File: src/rtl/conv_pkg.sv
`default_nettype none
// ============================================================================
//  Module   : conv_pkg
//  Purpose  : Shared types and helpers for the sliding-window 1-D convolution
//             engine: FSM state encoding and signed saturation helpers.
//  Ports    : none (package)
//  Revision : 1.0 - initial release
// ============================================================================
package conv_pkg;

  typedef enum logic [1:0] {
    LOAD_F = 2'd0,
    FILL   = 2'd1,
    MAC    = 2'd2,
    OUT    = 2'd3
  } state_t;

  // Helpers work on a 64-bit signed carrier, so data widths up to 31 bits
  // are supported (a full product must fit in the carrier).
  function automatic logic signed [63:0] MAXV(input int width);
    return (64'sd1 <<< (width - 1)) - 64'sd1;
  endfunction

  function automatic logic signed [63:0] MINV(input int width);
    return -(64'sd1 <<< (width - 1));
  endfunction

  // Clamp a sign-extended value into the signed range of 'width' bits.
  function automatic logic signed [63:0] sat_w(input logic signed [63:0] value,
                                               input int width);
    if (value > MAXV(width)) begin
      return MAXV(width);
    end else if (value < MINV(width)) begin
      return MINV(width);
    end
    return value;
  endfunction

endpackage
`default_nettype wire

File: src/rtl/conv_sat_mac.sv
`default_nettype none
// ============================================================================
//  Module   : conv_sat_mac
//  Purpose  : Combinational multiply-accumulate step with two saturations:
//             the full-width product is clamped to WIDTH, then the WIDTH+1
//             bit sum with the accumulator is clamped to WIDTH again.
//  Ports    : w_i    - window sample for the current tap
//             coef_i - coefficient for the current tap
//             acc_i  - current accumulator
//             acc_o  - next accumulator value
//  Revision : 1.0 - initial release
// ============================================================================
module conv_sat_mac
  import conv_pkg::*;
#(
  parameter int WIDTH = 16
) (
  input  logic signed [WIDTH-1:0] w_i,
  input  logic signed [WIDTH-1:0] coef_i,
  input  logic signed [WIDTH-1:0] acc_i,
  output logic signed [WIDTH-1:0] acc_o
);

  logic signed [2*WIDTH-1:0] w_prod;
  logic signed [63:0]        w_prod_ext;
  logic signed [WIDTH-1:0]   w_prod_sat;
  logic signed [WIDTH:0]     w_sum;
  logic signed [63:0]        w_sum_ext;

  // Operands are sign-extended to the product width explicitly so the
  // multiply is exact regardless of context sizing.
  assign w_prod = $signed({{WIDTH{w_i[WIDTH-1]}}, w_i}) *
                  $signed({{WIDTH{coef_i[WIDTH-1]}}, coef_i});

  assign w_prod_ext = {{(64-2*WIDTH){w_prod[2*WIDTH-1]}}, w_prod};
  assign w_prod_sat = WIDTH'(sat_w(w_prod_ext, WIDTH));

  assign w_sum = {acc_i[WIDTH-1], acc_i} + {w_prod_sat[WIDTH-1], w_prod_sat};

  assign w_sum_ext = {{(63-WIDTH){w_sum[WIDTH]}}, w_sum};
  assign acc_o     = WIDTH'(sat_w(w_sum_ext, WIDTH));

endmodule
`default_nettype wire

File: src/rtl/conv_stream_sliding.sv
`default_nettype none
// ============================================================================
//  Module   : conv_stream_sliding
//  Purpose  : Streaming 1-D convolution y[k] = sum_j x[k+j]*f[j] over an
//             M-deep sliding window, with run-time loaded coefficients,
//             per-step saturation and optional ReLU clamp on the output.
//  Ports    : clk / reset          - clock, async active-low reset
//             s_*_f                - coefficient stream (ready/valid)
//             s_*_x                - sample stream (ready/valid)
//             m_*_y                - result stream (ready/valid)
//             cfg_relu             - 1 = clamp negative results to zero
//  Revision : 1.0 - initial release
// ============================================================================
module conv_stream_sliding
  import conv_pkg::*;
#(
  parameter int WIDTH = 16,
  parameter int N     = 8,
  parameter int M     = 4,
  parameter int LOGN  = $clog2(N+1),
  parameter int LOGM  = $clog2(M+1)
) (
  input  logic                    clk,
  input  logic                    reset,
  input  logic signed [WIDTH-1:0] s_data_in_f,
  input  logic                    s_valid_f,
  output logic                    s_ready_f,
  input  logic signed [WIDTH-1:0] s_data_in_x,
  input  logic                    s_valid_x,
  output logic                    s_ready_x,
  output logic signed [WIDTH-1:0] m_data_out_y,
  output logic                    m_valid_y,
  input  logic                    m_ready_y,
  input  logic                    cfg_relu
);

  localparam logic [LOGM-1:0] c_FILL_FULL = LOGM'(M);
  localparam logic [LOGM-1:0] c_FILL_WAIT = LOGM'(M-1);
  localparam logic [LOGM-1:0] c_LAST_TAP  = LOGM'(M-1);
  localparam logic [LOGN-1:0] c_LAST_Y    = LOGN'(N-M+1);
  localparam logic [LOGN-1:0] c_X_OWED    = LOGN'(N-M);

  state_t                  state_q, state_d;
  logic [LOGM-1:0]         fcnt_q, fcnt_d;
  logic [LOGM-1:0]         fill_q, fill_d;
  logic [LOGM-1:0]         tap_q, tap_d;
  logic [LOGN-1:0]         ocnt_q, ocnt_d;
  logic                    xin_q, xin_d;
  logic signed [WIDTH-1:0] acc_q, acc_d;
  logic signed [WIDTH-1:0] y_q, y_d;
  logic                    yv_q, yv_d;
  logic signed [WIDTH-1:0] coef_q [M];
  logic signed [WIDTH-1:0] win_q  [M];

  logic                    w_f_xfer, w_x_xfer, w_y_xfer;
  logic                    w_coef_we, w_win_shift, w_win_clr;
  logic [LOGM-1:0]         w_coef_idx;
  logic [LOGN-1:0]         w_ocnt_inc;
  logic signed [WIDTH-1:0] w_acc_next;

  // Ready decode. At a vector boundary a pending coefficient beat wins, so
  // the sample stream is held off while s_valid_f is up there.
  assign s_ready_f = reset &&
                     ((state_q == LOAD_F) || ((state_q == FILL) && (fill_q == '0)));
  assign s_ready_x = reset &&
                     (((state_q == FILL) && (fill_q != c_FILL_FULL) &&
                       !((fill_q == '0) && s_valid_f)) ||
                      ((state_q == OUT) && (ocnt_q < c_X_OWED) && !xin_q));

  assign w_f_xfer   = s_valid_f && s_ready_f;
  assign w_x_xfer   = s_valid_x && s_ready_x;
  assign w_y_xfer   = yv_q && m_ready_y;
  assign w_ocnt_inc = ocnt_q + LOGN'(1);

  assign m_data_out_y = y_q;
  assign m_valid_y    = yv_q;

  conv_sat_mac #(.WIDTH(WIDTH)) u_mac (
    .w_i    (win_q[tap_q]),
    .coef_i (coef_q[tap_q]),
    .acc_i  (acc_q),
    .acc_o  (w_acc_next)
  );

  always_comb begin
    state_d     = state_q;
    fcnt_d      = fcnt_q;
    fill_d      = fill_q;
    tap_d       = tap_q;
    ocnt_d      = ocnt_q;
    xin_d       = xin_q;
    acc_d       = acc_q;
    y_d         = y_q;
    yv_d        = yv_q;
    w_coef_we   = 1'b0;
    w_coef_idx  = fcnt_q;
    w_win_shift = 1'b0;
    w_win_clr   = 1'b0;

    case (state_q)
      LOAD_F: begin
        if (w_f_xfer) begin
          w_coef_we = 1'b1;
          if (fcnt_q == c_LAST_TAP) begin
            state_d = FILL;
            fcnt_d  = '0;
            fill_d  = '0;
          end else begin
            fcnt_d = fcnt_q + LOGM'(1);
          end
        end
      end

      FILL: begin
        if (w_f_xfer) begin
          // The beat that opens a reload is already coefficient 0.
          w_coef_we  = 1'b1;
          w_coef_idx = '0;
          fcnt_d     = LOGM'(1);
          state_d    = LOAD_F;
        end else if (fill_q == c_FILL_FULL) begin
          state_d = MAC;
          fill_d  = '0;
          tap_d   = '0;
          acc_d   = '0;
        end else if (w_x_xfer) begin
          w_win_shift = 1'b1;
          fill_d      = fill_q + LOGM'(1);
        end
      end

      MAC: begin
        acc_d = w_acc_next;
        if (tap_q == c_LAST_TAP) begin
          state_d = OUT;
          tap_d   = '0;
          y_d     = (cfg_relu && w_acc_next[WIDTH-1]) ? '0 : w_acc_next;
          yv_d    = 1'b1;
        end else begin
          tap_d = tap_q + LOGM'(1);
        end
      end

      OUT: begin
        if (w_x_xfer) begin
          w_win_shift = 1'b1;
          xin_d       = 1'b1;
        end
        if (w_y_xfer) begin
          yv_d = 1'b0;
          if (w_ocnt_inc == c_LAST_Y) begin
            state_d   = FILL;
            fill_d    = '0;
            ocnt_d    = '0;
            xin_d     = 1'b0;
            w_win_clr = 1'b1;
          end else begin
            ocnt_d = w_ocnt_inc;
            if (xin_q || w_x_xfer) begin
              state_d = MAC;
              tap_d   = '0;
              acc_d   = '0;
              xin_d   = 1'b0;
            end else begin
              state_d = FILL;
              fill_d  = c_FILL_WAIT;
            end
          end
        end
      end

      default: state_d = LOAD_F;
    endcase
  end

  always_ff @(posedge clk or negedge reset) begin
    if (!reset) begin
      state_q <= LOAD_F;
      fcnt_q  <= '0;
      fill_q  <= '0;
      tap_q   <= '0;
      ocnt_q  <= '0;
      xin_q   <= 1'b0;
      acc_q   <= '0;
      y_q     <= '0;
      yv_q    <= 1'b0;
    end else begin
      state_q <= state_d;
      fcnt_q  <= fcnt_d;
      fill_q  <= fill_d;
      tap_q   <= tap_d;
      ocnt_q  <= ocnt_d;
      xin_q   <= xin_d;
      acc_q   <= acc_d;
      y_q     <= y_d;
      yv_q    <= yv_d;
    end
  end

  // Window: w[M-1] holds the newest sample, w[0] the oldest.
  always_ff @(posedge clk or negedge reset) begin
    if (!reset) begin
      for (int i = 0; i < M; i++) begin
        coef_q[i] <= '0;
        win_q[i]  <= '0;
      end
    end else begin
      if (w_coef_we) begin
        coef_q[w_coef_idx] <= s_data_in_f;
      end
      if (w_win_clr) begin
        for (int i = 0; i < M; i++) begin
          win_q[i] <= '0;
        end
      end else if (w_win_shift) begin
        for (int i = 0; i < M-1; i++) begin
          win_q[i] <= win_q[i+1];
        end
        win_q[M-1] <= s_data_in_x;
      end
    end
  end

endmodule
`default_nettype wire

File: config.mk
export PLATFORM = asap7
export DESIGN_NAME = conv_stream_sliding
export DESIGN_NICKNAME = d
export VERILOG_FILES = /design/src/rtl/conv_pkg.sv /design/src/rtl/conv_sat_mac.sv /design/src/rtl/conv_stream_sliding.sv
export SDC_FILE = /design/constraint.sdc
export NUM_CORES = 1
export LEC_CHECK = 0
export BUFFER_PORTS_ARGS = -buffer_cell BUFx2_ASAP7_75t_R
export CORE_UTILIZATION = 37
export CORNER = WC
export CTS_CLUSTER_DIAMETER = 25
export DETAILED_ROUTE_END_ITERATION = 8
export RECOVER_POWER = 50
export SLEW_MARGIN = 20
export SYNTH_ARGS = -nofsm -noshare
export SYNTH_HDL_FRONTEND = slang
export SYNTH_SLANG_ARGS = --single-unit
File: constraint.sdc
# times in ps, capacitances in fF
create_clock -name clk -period 3300 [get_ports clk]
set_clock_uncertainty 20 [all_clocks]
set_input_delay 660 -clock clk [delete_from_list [all_inputs] [get_ports clk]]
set_output_delay 660 -clock clk [all_outputs]
set_load 2 [all_outputs]
Word level (Yosys, flattened, before mapping)
Index checks and enable logic that the tools add are counted.
{"block": "word_totals", "regBits": 177, "input_bits": 38, "elab_cells": 162, "out_inout_bits": 19}
{"block": "op_classes", "n_reduce_logical": 33, "n_lt_le_gt_ge": 8, "n_mux": 76, "n_eq_ne": 20, "bitwise": 2, "add_sub_neg": 5, "mul": 1}
{"operator": "$mux W16", "n": 17}
{"operator": "$mux W64", "n": 2}
{"operator": "$bmux W16 S2", "n": 2}
{"operator": "$bwmux W64", "n": 1}
{"operator": "$mux W3", "n": 19}
{"operator": "$pmux W16 S3", "n": 1}
{"operator": "$demux W16 S2", "n": 1}
{"operator": "$gt A32 B16 Y1 const B", "n": 1}
{"operator": "$lt A32 B16 Y1 const B", "n": 1}
{"operator": "$mul A16 B16 Y32", "n": 1}
{"operator": "$mux W1", "n": 18}
{"operator": "$pmux W3 S3", "n": 2}
{"operator": "$add A16 B16 Y17", "n": 1}
{"operator": "$gt A17 B16 Y1 const B", "n": 1}
{"operator": "$lt A17 B16 Y1 const B", "n": 1}
{"operator": "$mux W2", "n": 8}
{"operator": "$logic_and A1 B1 Y1", "n": 13}
{"operator": "$ne A2 B2 Y1 const B", "n": 6}
{"operator": "$add A3 B1 Y3 const B", "n": 3}
{"operator": "$ge A4 B3 Y1 const B", "n": 2}
{"operator": "$not A3 Y4", "n": 2}
{"operator": "$pmux W2 S4", "n": 1}
{"operator": "$reduce_and A7 Y1", "n": 1}
{"operator": "$eq A3 B2 Y1 const B", "n": 2}
{"operator": "24 further kinds", "n": 38}

Longest topological paths before layout
Gate-level depths: netlist of the first run.
{"block": "logic_depth", "ltp_word": 16, "ltp_mapped": 52, "ltp_nobuf": 40}

Cells and area by module
From an unflattened synthesis of the first run, not the netlist that was laid out.
{"block": "unflattened", "cells_unflattened": 2647, "area_unflattened_um2": 318.660}
{"module": "conv_sat_mac", "seq_area_each_um2": 0.000, "area_each_um2": 188.272, "cells_per_inst": 1780, "n_inst": 1}
{"module": "conv_stream_sliding", "seq_area_each_um2": 67.097, "area_each_um2": 130.389, "cells_per_inst": 867, "n_inst": 1}

Worst setup path after synthesis of the first run
Ideal clock, no wire load.
{"block": "synth_path", "path_type": "register to register", "startpoint": "reg tap_q[1]", "endpoint": "reg acc_q[14]", "n_path_buf": 12, "arrival_time_ps": 2571.4, "synth_period_minus_slack_ps": 2602.0, "path_stages_with_launch": 52, "setup_slack_ps": 698.0, "required_ps": 3269.4, "setup_time_ps": 10.6, "path_cell_list": "DFFASRHQNx1 BUFx6f BUFx3 BUFx2 BUFx2 BUFx2 BUFx2 OR2x2 OAI21x1 AO21x1 BUFx2 BUFx2 NAND2x1 FAx1 FAx1 INVx1 FAx1 INVx1 (+16 left out) AO21x2 BUFx3 BUFx6f AO21x1 NOR2x1 FAx1 FAx1 NAND2x1 AO221x1 AO22x1 AO221x1 AO221x1 BUFx6f NOR3x1 OR3x1 OR4x1 OA211x2 BUFx6f"}
{"block": "synth_via", "elab_chain_len": 15, "elab_cells_between_ends": 22, "classes_between": "add/sub (1); mul (1); order compare (4); mux (15); bitwise (1)"}
{"element": "from (decl)", "line": "conv_stream_sliding.sv:46", "source": "logic [LOGM-1:0] tap_q, tap_d;"}
{"element": "from (signal assigned)", "line": "conv_stream_sliding.sv:191", "source": "tap_q <= tap_d;"}
{"element": "$not A3 Y4 (implied by the code) *", "line": "conv_stream_sliding.sv:79, conv_stream_sliding.sv:80"}
{"element": "$bmux W16 S2, on equally long branches", "line": "conv_stream_sliding.sv:79, conv_stream_sliding.sv:80"}
{"element": "$mux W16, on equally long branches (2 in series)", "line": "conv_stream_sliding.sv:79, conv_stream_sliding.sv:80"}
{"element": "$mul A16 B16 Y32 *", "line": "conv_sat_mac.sv:32", "source": "assign w_prod = $signed({{WIDTH{w_i[WIDTH-1]}}, w_i}) *"}
{"element": "$lt A32 B16 Y1", "line": "conv_pkg.sv:33", "source": "end else if (value < MINV(width)) begin"}
{"element": "$mux W1", "line": "conv_pkg.sv:33"}
{"element": "$mux W1", "line": "conv_pkg.sv:31", "source": "if (value > MAXV(width)) begin"}
{"element": "$mux W16 *", "line": "conv_pkg.sv:36", "source": "return value;"}
{"element": "$add A16 B16 Y17 *", "line": "conv_sat_mac.sv:38", "source": "assign w_sum = {acc_i[WIDTH-1], acc_i} + {w_prod_sat[WIDTH-1], w_prod_sat};"}
{"element": "$lt A17 B16 Y1", "line": "conv_pkg.sv:33"}
{"element": "$mux W1", "line": "conv_pkg.sv:33"}
{"element": "$mux W1", "line": "conv_pkg.sv:31"}
{"element": "$mux W16 *", "line": "conv_pkg.sv:36"}
{"element": "$pmux W16 S3 *", "line": "conv_stream_sliding.sv:100", "source": "case (state_q)"}
{"element": "to (signal assigned)", "line": "conv_stream_sliding.sv:184", "source": "acc_q <= '0;"}
{"element": "to (signal assigned)", "line": "conv_stream_sliding.sv:194", "source": "acc_q <= acc_d;"}
{"element": "to (decl)", "line": "conv_stream_sliding.sv:49", "source": "logic signed [WIDTH-1:0] acc_q, acc_d;"}
Mark *: on every way between the ends. The rest lies on a longest branch, timed or not. The select of a mux whose other input is x is not followed.
A chain may end at the register's enable or synchronous reset.

Worst setup path in the final report of the first run
{"block": "layout_path", "startpoint": "reg tap_q[1]", "endpoint": "reg acc_q[6]"}
The elaborated chain is that of the path after synthesis.

==> run metrics, run 1 <==
CTS tree=built; YS warnings=1; Slew headroom=-46.6%; Worst EP required=3379 ps; R2R Path Start=tap_q[1]$_DFFE_PN0P_; synth-to-layout area growth=6.64%; Worst-Skew Late Latency=133 ps; RSZ-0062 raised after global routing=false; CP peak stage delay=176 ps; DRT Pass-1 Iters=4; xor/xnor share of the synthesized area=8.81%; post-synthesis area per instance=0.125 um^2; Primary FF master, synth=DFFASRHQNx1; maximum number of pins on one net before global-route repair=89; Die X=31.0 um; crit share post-route=84.8%; Starting Density=37.5%; Crit-path slowest cell=FAx1; Setup CP Type=reg -> reg; Clock Tree Buf Depth=2; share of cells above drive strength 1=30.4%; largest family of logic cells by synthesized area=simple AND/OR/NAND/NOR gates; worst slew pin tran=469 ps; Total Routed Length=6.64 mm; crit end category=flop; number of inserted diodes=0; number of global-route vias before repair=20,084; Adder-Cell Fraction of Synth Area=17.6%; hold path start=win_q[7]$_DFFE_PN0P_; DR vias=21,587; count of final max-slew check failures=127; grt total ovfl=0; Post-synth ARST share=100%; commonest non-fill, non-tap cell in the layout=INVx1; first-pass GRT wire length=10.6 mm; HPWL after DPL=5.16 mm; final setup vio count=0; nets@finish=2,900; number of post-CTS setup repair buffers=0; FILL cells=4,097; die area=958 um^2; Simple-Gate Fraction of Synth Area=21.8%; CP startpoint kind=flop; count of input and output buffers=56; status=finished, violations left; Seq/Total Area, Yosys=21.6%; Die Span Y=31.0 um; Fin. Hold Viols=0; clock transition at the registers of the reported paths=23 ps; setup TNS=0 ps; synthesized area=310 um^2; #FFs+latches synth=177; CTS sink cnt=177; Yosys cell types=51; failing checks=max-slew violations; CTS H-tree lvls=4; CP max FO=43; Compound-Gate Fraction of Synth Area=19.8%; cell chosen for the clock root=BUFx8; Hold Buf Count CTS=0; # IOs=57; CP startpoint=tap_q[1]$_DFFE_PN0P_; fmax=0.357 GHz; cell mode on critical path=FAx1; Hold Path Class=reg -> reg; Mapped Cells=2,489; violation count after the first detailed-routing iteration=504; Via density=7.42; total of max-cap violations=0; most frequent cells in the layout=INVx1 (448), FAx1 (231), AND2x2 (225); crit path DAT=2878 ps; FF/Latch Area=67.1 um^2; area occupied by multi-input gates=211 um^2; Core ar.=827 um^2; Routed WL per cell=2.28 um; CTS Buf Count=17; post_cts resized=0; detailed-route DRC error count=0; GP Congestion=0.591; fin crit period=2799 ps; GRT Total Usage=8.44%; post-route ant nets=0; # rows=106
==> Yosys cell counts (all sizes together), types with 12 or more instances <==
cell         n  share of area [%]
INV        450                6.4
FA         231                 15
AND2       226                6.4
NAND2      179                5.1
DFFASRHQN  177                 22
BUF        151                4.0
NOR2       137                3.9
AO21       132                3.7
XNOR2      107                5.6
OAI22       70                3.3
AND3        69                2.0
OR2         69                1.9
XOR2        63                3.3
MAJ         56                2.4
OA211       55                2.1
OA21        54                1.8
OAI21       40                1.5
AO221       30                1.4
AO32        27                1.0
OR3         26               0.73
AOI21       21               0.79
AO211       17                1.3
AND4        13               0.43
OR4         12               0.39
==> kinds of logic (layout without fill, tap and decap cells) <==
group,count (synthesis),count (layout)
and+or+nand+nor,753,753
buffers and inverters,601,580
AOI/OAI and AO/OA,500,500
adders and majority gates,287,287
DFF,177,177
xor gates and xnor gates,170,170
other,1,177
==> metrics by stage <==
| step | instances | setup slack, ps | utilization, % | area (um^2) | hold slack [ps] |
|---|---|---|---|---|---|
| floorplan | 2665 | 698 | - | 318 | 56.5 |
| global placement | 2865 | 606 | 38.7 | 320 | 59.6 |
| detailed placement | 2868 | 564 | 38.8 | 320 | 62.0 |
| CTS | 2900 | 538 | 39.8 | 329 | 51.8 |
| global route | 2910 | 411 | 40.0 | 331 | 56.2 |
| finish | 2910 | 501 | 40.0 | 331 | 51.1 |
==> area by class of cell <==
type	instances	area share [%]
Clock buffer	17	1.60
Inverter	450	5.97
Tap cell	266	2.34
Tie cell	177	2.34
Sequential cell	177	20.3
Multi-Input combinational cell	1710	63.8
Timing Repair Buffer	98	2.59
Clock inverter	15	1.08
==> sequential cells by signal (all words and copies together) (netlist names) <==
register      cells
fill_q            3
m_data_out_y     16
xin_q             1
win_q            64
state_q           2
acc_q            16
m_valid_y         1
coef_q           64
tap_q             3
ocnt_q            4
fcnt_q            3
==> final timing paths <==
path	cells after the start	slack [ps]	end
min reg2reg	1	51	win_q[23]$_DFFE_PN0P_
min	1	51	win_q[23]$_DFFE_PN0P_
max reg2reg	43	501	acc_q[6]$_DFFE_PN0P_
min in group asynchronous	1	561	coef_q[28]$_DFFE_PN0P_
max	43	501	acc_q[6]$_DFFE_PN0P_
max in group asynchronous	3	2249	win_q[40]$_DFFE_PN0P_
==> worst max-delay path, delay by kind of cell, from the launching register on <==
family / cells / cell delay, ps
AO/OA/AOI/OAI: 10 / 519
XOR/XNOR: 1 / 92
adder cells (fa/ha/maj): 8 / 738
buffers and inverters: 9 / 362
flip-flops: 1 / 170
AND/OR/NAND/NOR: 15 / 821
==> routing by layer <==
metal	wire length [um]	up-vias	global-route usage, %
M7	0	-	0
M6	0	0	0
M5	79	0	1.18
M4	598	76	1.81
M3	3420	1241	17.5
M2	2550	12679	20.5
M1	-	7591	-
Power of run 1 is not shown: default switching activity piles up to over one toggle a cycle in this logic, so the estimate is an artifact.
==> run 2: changes to the inputs <==
- clock period: 3300 -> 2930 ps (I/O delays scaled with it)
==> run metrics, run 2 (synthesis gave the netlist of run 1 again) <==
Die X=31.0 um; CP startpoint kind=flop; clock transition at the registers of the reported paths=23 ps; synth-to-layout area growth=6.26%; FILL cells=4,099; Largest regs=coef_q (64), win_q (64); Crit-path slowest cell=DFFASRHQNx1; RSZ-0062 raised after global routing=false; grt total ovfl=0; CTS H-tree lvls=4; fin crit period=2727 ps; Worst Hold Depth=1; failing checks=max-slew violations; nets@finish=2,901; Worst-Skew Late Latency=128 ps; fmax=0.367 GHz; count of input and output buffers=56; detailed-route DRC error count=0; Hold Path Class=reg -> reg; CTS sink cnt=177; status=finished, violations left; crit end category=flop; Area after DPL=320 um^2; post_cts resized=0; crit share post-route=93.1%; HPWL after DPL=5.33 mm; final setup vio count=0; Total Routed Length=6.65 mm; Core ar.=827 um^2; CP peak stage delay=152 ps; cell mode on critical path=FAx1; die area=958 um^2; Starting Density=37.5%; Fin. Hold Viols=0; number of global-route vias before repair=20,188; DR vias=21,493; Via density=7.38; # IOs=57; GP Congestion=0.593; total of max-cap violations=0; maximum number of pins on one net before global-route repair=73; number of post-CTS setup repair buffers=0; Die Span Y=31.0 um; DRT Pass-1 Iters=4; Hold Buf Count CTS=0; first-pass GRT wire length=10.6 mm; CTS tree=built; share of cells above drive strength 1=30.4%; CTS Buf Count=17; number of inserted diodes=0; worst slew pin tran=398 ps; Register-to-Register Path Depth=42; Worst EP required=3018 ps; count of final max-slew check failures=160; crit path DAT=2815 ps; CP max FO=37; # rows=106; violation count after the first detailed-routing iteration=608; setup TNS=0 ps; Setup CP Type=reg -> reg; Finished Cell Area=330 um^2; most frequent cells in the layout=INVx1 (448), FAx1 (231), AND2x2 (225); commonest non-fill, non-tap cell in the layout=INVx1; Routed WL per cell=2.28 um; GRT Total Usage=8.45%; cell chosen for the clock root=BUFx8; Clock Tree Buf Depth=2; Slew headroom=-24.4%; post-route ant nets=0
run 2: routing by layer:
layer	wire, um	up-vias	global-route usage (%)
M7	0	-	0
M4	559	96	1.59
M5	115	2	1.43
M1	-	7586	-
M3	3410	1169	17.4
M6	1	0	0
M2	2570	12640	20.6
run 2: path summary, 6_finish.rpt:
kind / startpoint / endpoint / slack (ps)
setup / recovery: tap_q[1]$_DFFE_PN0P_ / acc_q[8]$_DFFE_PN0P_ / 203
hold / removal: win_q[13]$_DFFE_PN0P_ / win_q[29]$_DFFE_PN0P_ / 54
setup reg to reg: tap_q[1]$_DFFE_PN0P_ / acc_q[8]$_DFFE_PN0P_ / 203
hold reg to reg: win_q[13]$_DFFE_PN0P_ / win_q[29]$_DFFE_PN0P_ / 54
max in group asynchronous: reset / coef_q[39]$_DFFE_PN0P_ / 1924
min in group asynchronous: reset / coef_q[2]$_DFFE_PN0P_ / 481
run 2: final cells by class:
class                      count  area (um^2)  share of cell area, %
tap                          266         7.76                   2.35
tie                          177         7.74                   2.35
clock buffer                  17         5.31                   1.61
clock inverter                15         2.89                  0.876
sequential                   177         67.1                   20.4
timing repair buffer          99         8.08                   2.45
inverter                     450         19.7                   5.99
multi-input combinational   1710          211                   64.0
run 2: per-stage QoR:
step | setup slack (ps) | hold WS (ps) | utilization (%) | cells
floorplan | 328 | 56.5 | - | 2665
global placement | 256 | 60.8 | 38.6 | 2859
detailed placement | 230 | 60.0 | 38.7 | 2866
CTS | 207 | 53.0 | 39.7 | 2898
global route | 69.9 | 59.0 | 39.9 | 2911
finish | 203 | 54.3 | 39.9 | 2911
run 2: critical path, delay by kind of cell (launching register included):
family	cells	cell delay (ps)
DFF	1	152
xor gates and xnor gates	1	91
adders and majority gates	8	642
AOI/OAI and AO/OA	9	506
and+or+nand+nor	16	904
buffers and inverters	8	354
Power of run 2 is left out for the same reason.
==> run 3: changes to the inputs <==
- CORE_ASPECT_RATIO: unset -> 0.5
==> run metrics, run 3 (synthesis gave the netlist of run 1 again) <==
CP max FO=48; Worst-Skew Late Latency=131 ps; CP startpoint kind=flop; # IOs=57; clock transition at the registers of the reported paths=23 ps; Starting Density=37.5%; CP startpoint=tap_q[1]$_DFFE_PN0P_; CTS Buf Count=17; Crit-path slowest cell=FAx1; setup ws final=237 ps; Die Span Y=22.5 um; grt total ovfl=0; Core ar.=828 um^2; maximum number of pins on one net before global-route repair=102; HPWL after DPL=5.41 mm; total of max-cap violations=0; crit path DAT=2775 ps; Via density=7.63; DR vias=21,614; count of final max-slew check failures=75; Area after DPL=318 um^2; final non-filler cell total=2,834; CP peak stage delay=141 ps; synth-to-layout area growth=5.75%; commonest non-fill, non-tap cell in the layout=INVx1; GP Congestion=0.589; Fin. Hold Viols=0; final setup vio count=0; nets@finish=2,902; share of cells above drive strength 1=30.5%; Largest regs=coef_q (64), win_q (64); R2R Path Start=tap_q[1]$_DFFE_PN0P_; M2 Resource Use GR=22.6%; violation count after the first detailed-routing iteration=699; Slew headroom=-63.3%; Hold Path Class=reg -> reg; die area=965 um^2; RSZ-0062 raised after global routing=false; Routed WL per cell=2.41 um; M4 Use GR=2.65%; number of post-CTS setup repair buffers=0; placed cell count=2,791; hold path start=win_q[16]$_DFFE_PN0P_; Total Routed Length=6.84 mm; status=finished, violations left; # rows=75; CTS H-tree lvls=4; Die X=43.0 um; Register-to-Register Path Depth=41; Hold Buf Count CTS=0; Setup CP Type=reg -> reg; Worst Hold Depth=1; FILL cells=4,042; setup TNS=0 ps; failing checks=max-slew violations; fin crit period=2693 ps; cell chosen for the clock root=BUFx8; cell mode on critical path=FAx1; post-route ant nets=0; number of inserted diodes=0; number of global-route vias before repair=19,286; busiest grt layer=M2; Finished Cell Area=328 um^2; detailed-route DRC error count=0; GRT Total Usage=8.65%; crit share post-route=91.9%; first-pass GRT wire length=10.7 mm; most frequent cells in the layout=INVx1 (448), FAx1 (231), AND2x2 (225); dpl ws=287 ps; Clock Tree Buf Depth=2; count of input and output buffers=56; worst slew pin tran=523 ps; CTS tree=built; GR Layer Usage M3=16.0%; Worst EP required=3011 ps; DRT Pass-1 Iters=4; fmax=0.371 GHz; CTS sink cnt=177; crit end category=flop; post_cts resized=0
==> run 3: per-layer routing <==
metal,vias to the layer above,wire length (um),share of wire (%)
M7,-,0,0
M6,0,5,0.073
M5,3,82,1.2
M4,104,766,11
M3,1251,3180,46
M2,12656,2810,41
M1,7600,-,-
==> run 3: per-stage QoR <==
stage,util (%),hold slack (ps)
after floorplan,-,56.5
after global placement,38.4,58.9
after detailed placement,38.4,59.7
after CTS,39.5,55.5
after global routing,39.6,57.6
final,39.6,54.6
==> run 3: worst max-delay path: cells and delay by family (launching register included) <==
kind	cells	cell delay [ps]
AOI/OAI and AO/OA	10	502
xor gates and xnor gates	1	89
adders and majority gates	8	719
buffers and inverters	8	331
DFF	1	110
and+or+nand+nor	14	851
==> run 3: cell type report <==
| cell class | instances | area, um^2 | area share [%] |
|---|---|---|---|
| inverter | 450 | 19.7 | 6.02 |
| timing repair buffer | 100 | 8.40 | 2.56 |
| clock buffer | 20 | 5.86 | 1.79 |
| sequential | 177 | 67.1 | 20.5 |
| clock inverter | 12 | 2.68 | 0.818 |
| tie | 177 | 7.74 | 2.36 |
| multi-input combinational | 1710 | 211 | 64.3 |
| tap | 188 | 5.48 | 1.67 |
==> run 3: final timing paths <==
| kind | end | slack (ps) |
|---|---|---|
| max in group asynchronous | coef_q[26]$_DFFE_PN0P_ | 1843 |
| min in group asynchronous | win_q[1]$_DFFE_PN0P_ | 549 |
| max | acc_q[5]$_DFFE_PN0P_ | 237 |
| max reg2reg | acc_q[5]$_DFFE_PN0P_ | 237 |
| min reg2reg | win_q[32]$_DFFE_PN0P_ | 55 |
| min | win_q[32]$_DFFE_PN0P_ | 55 |
Power of run 3 is left out for the same reason.
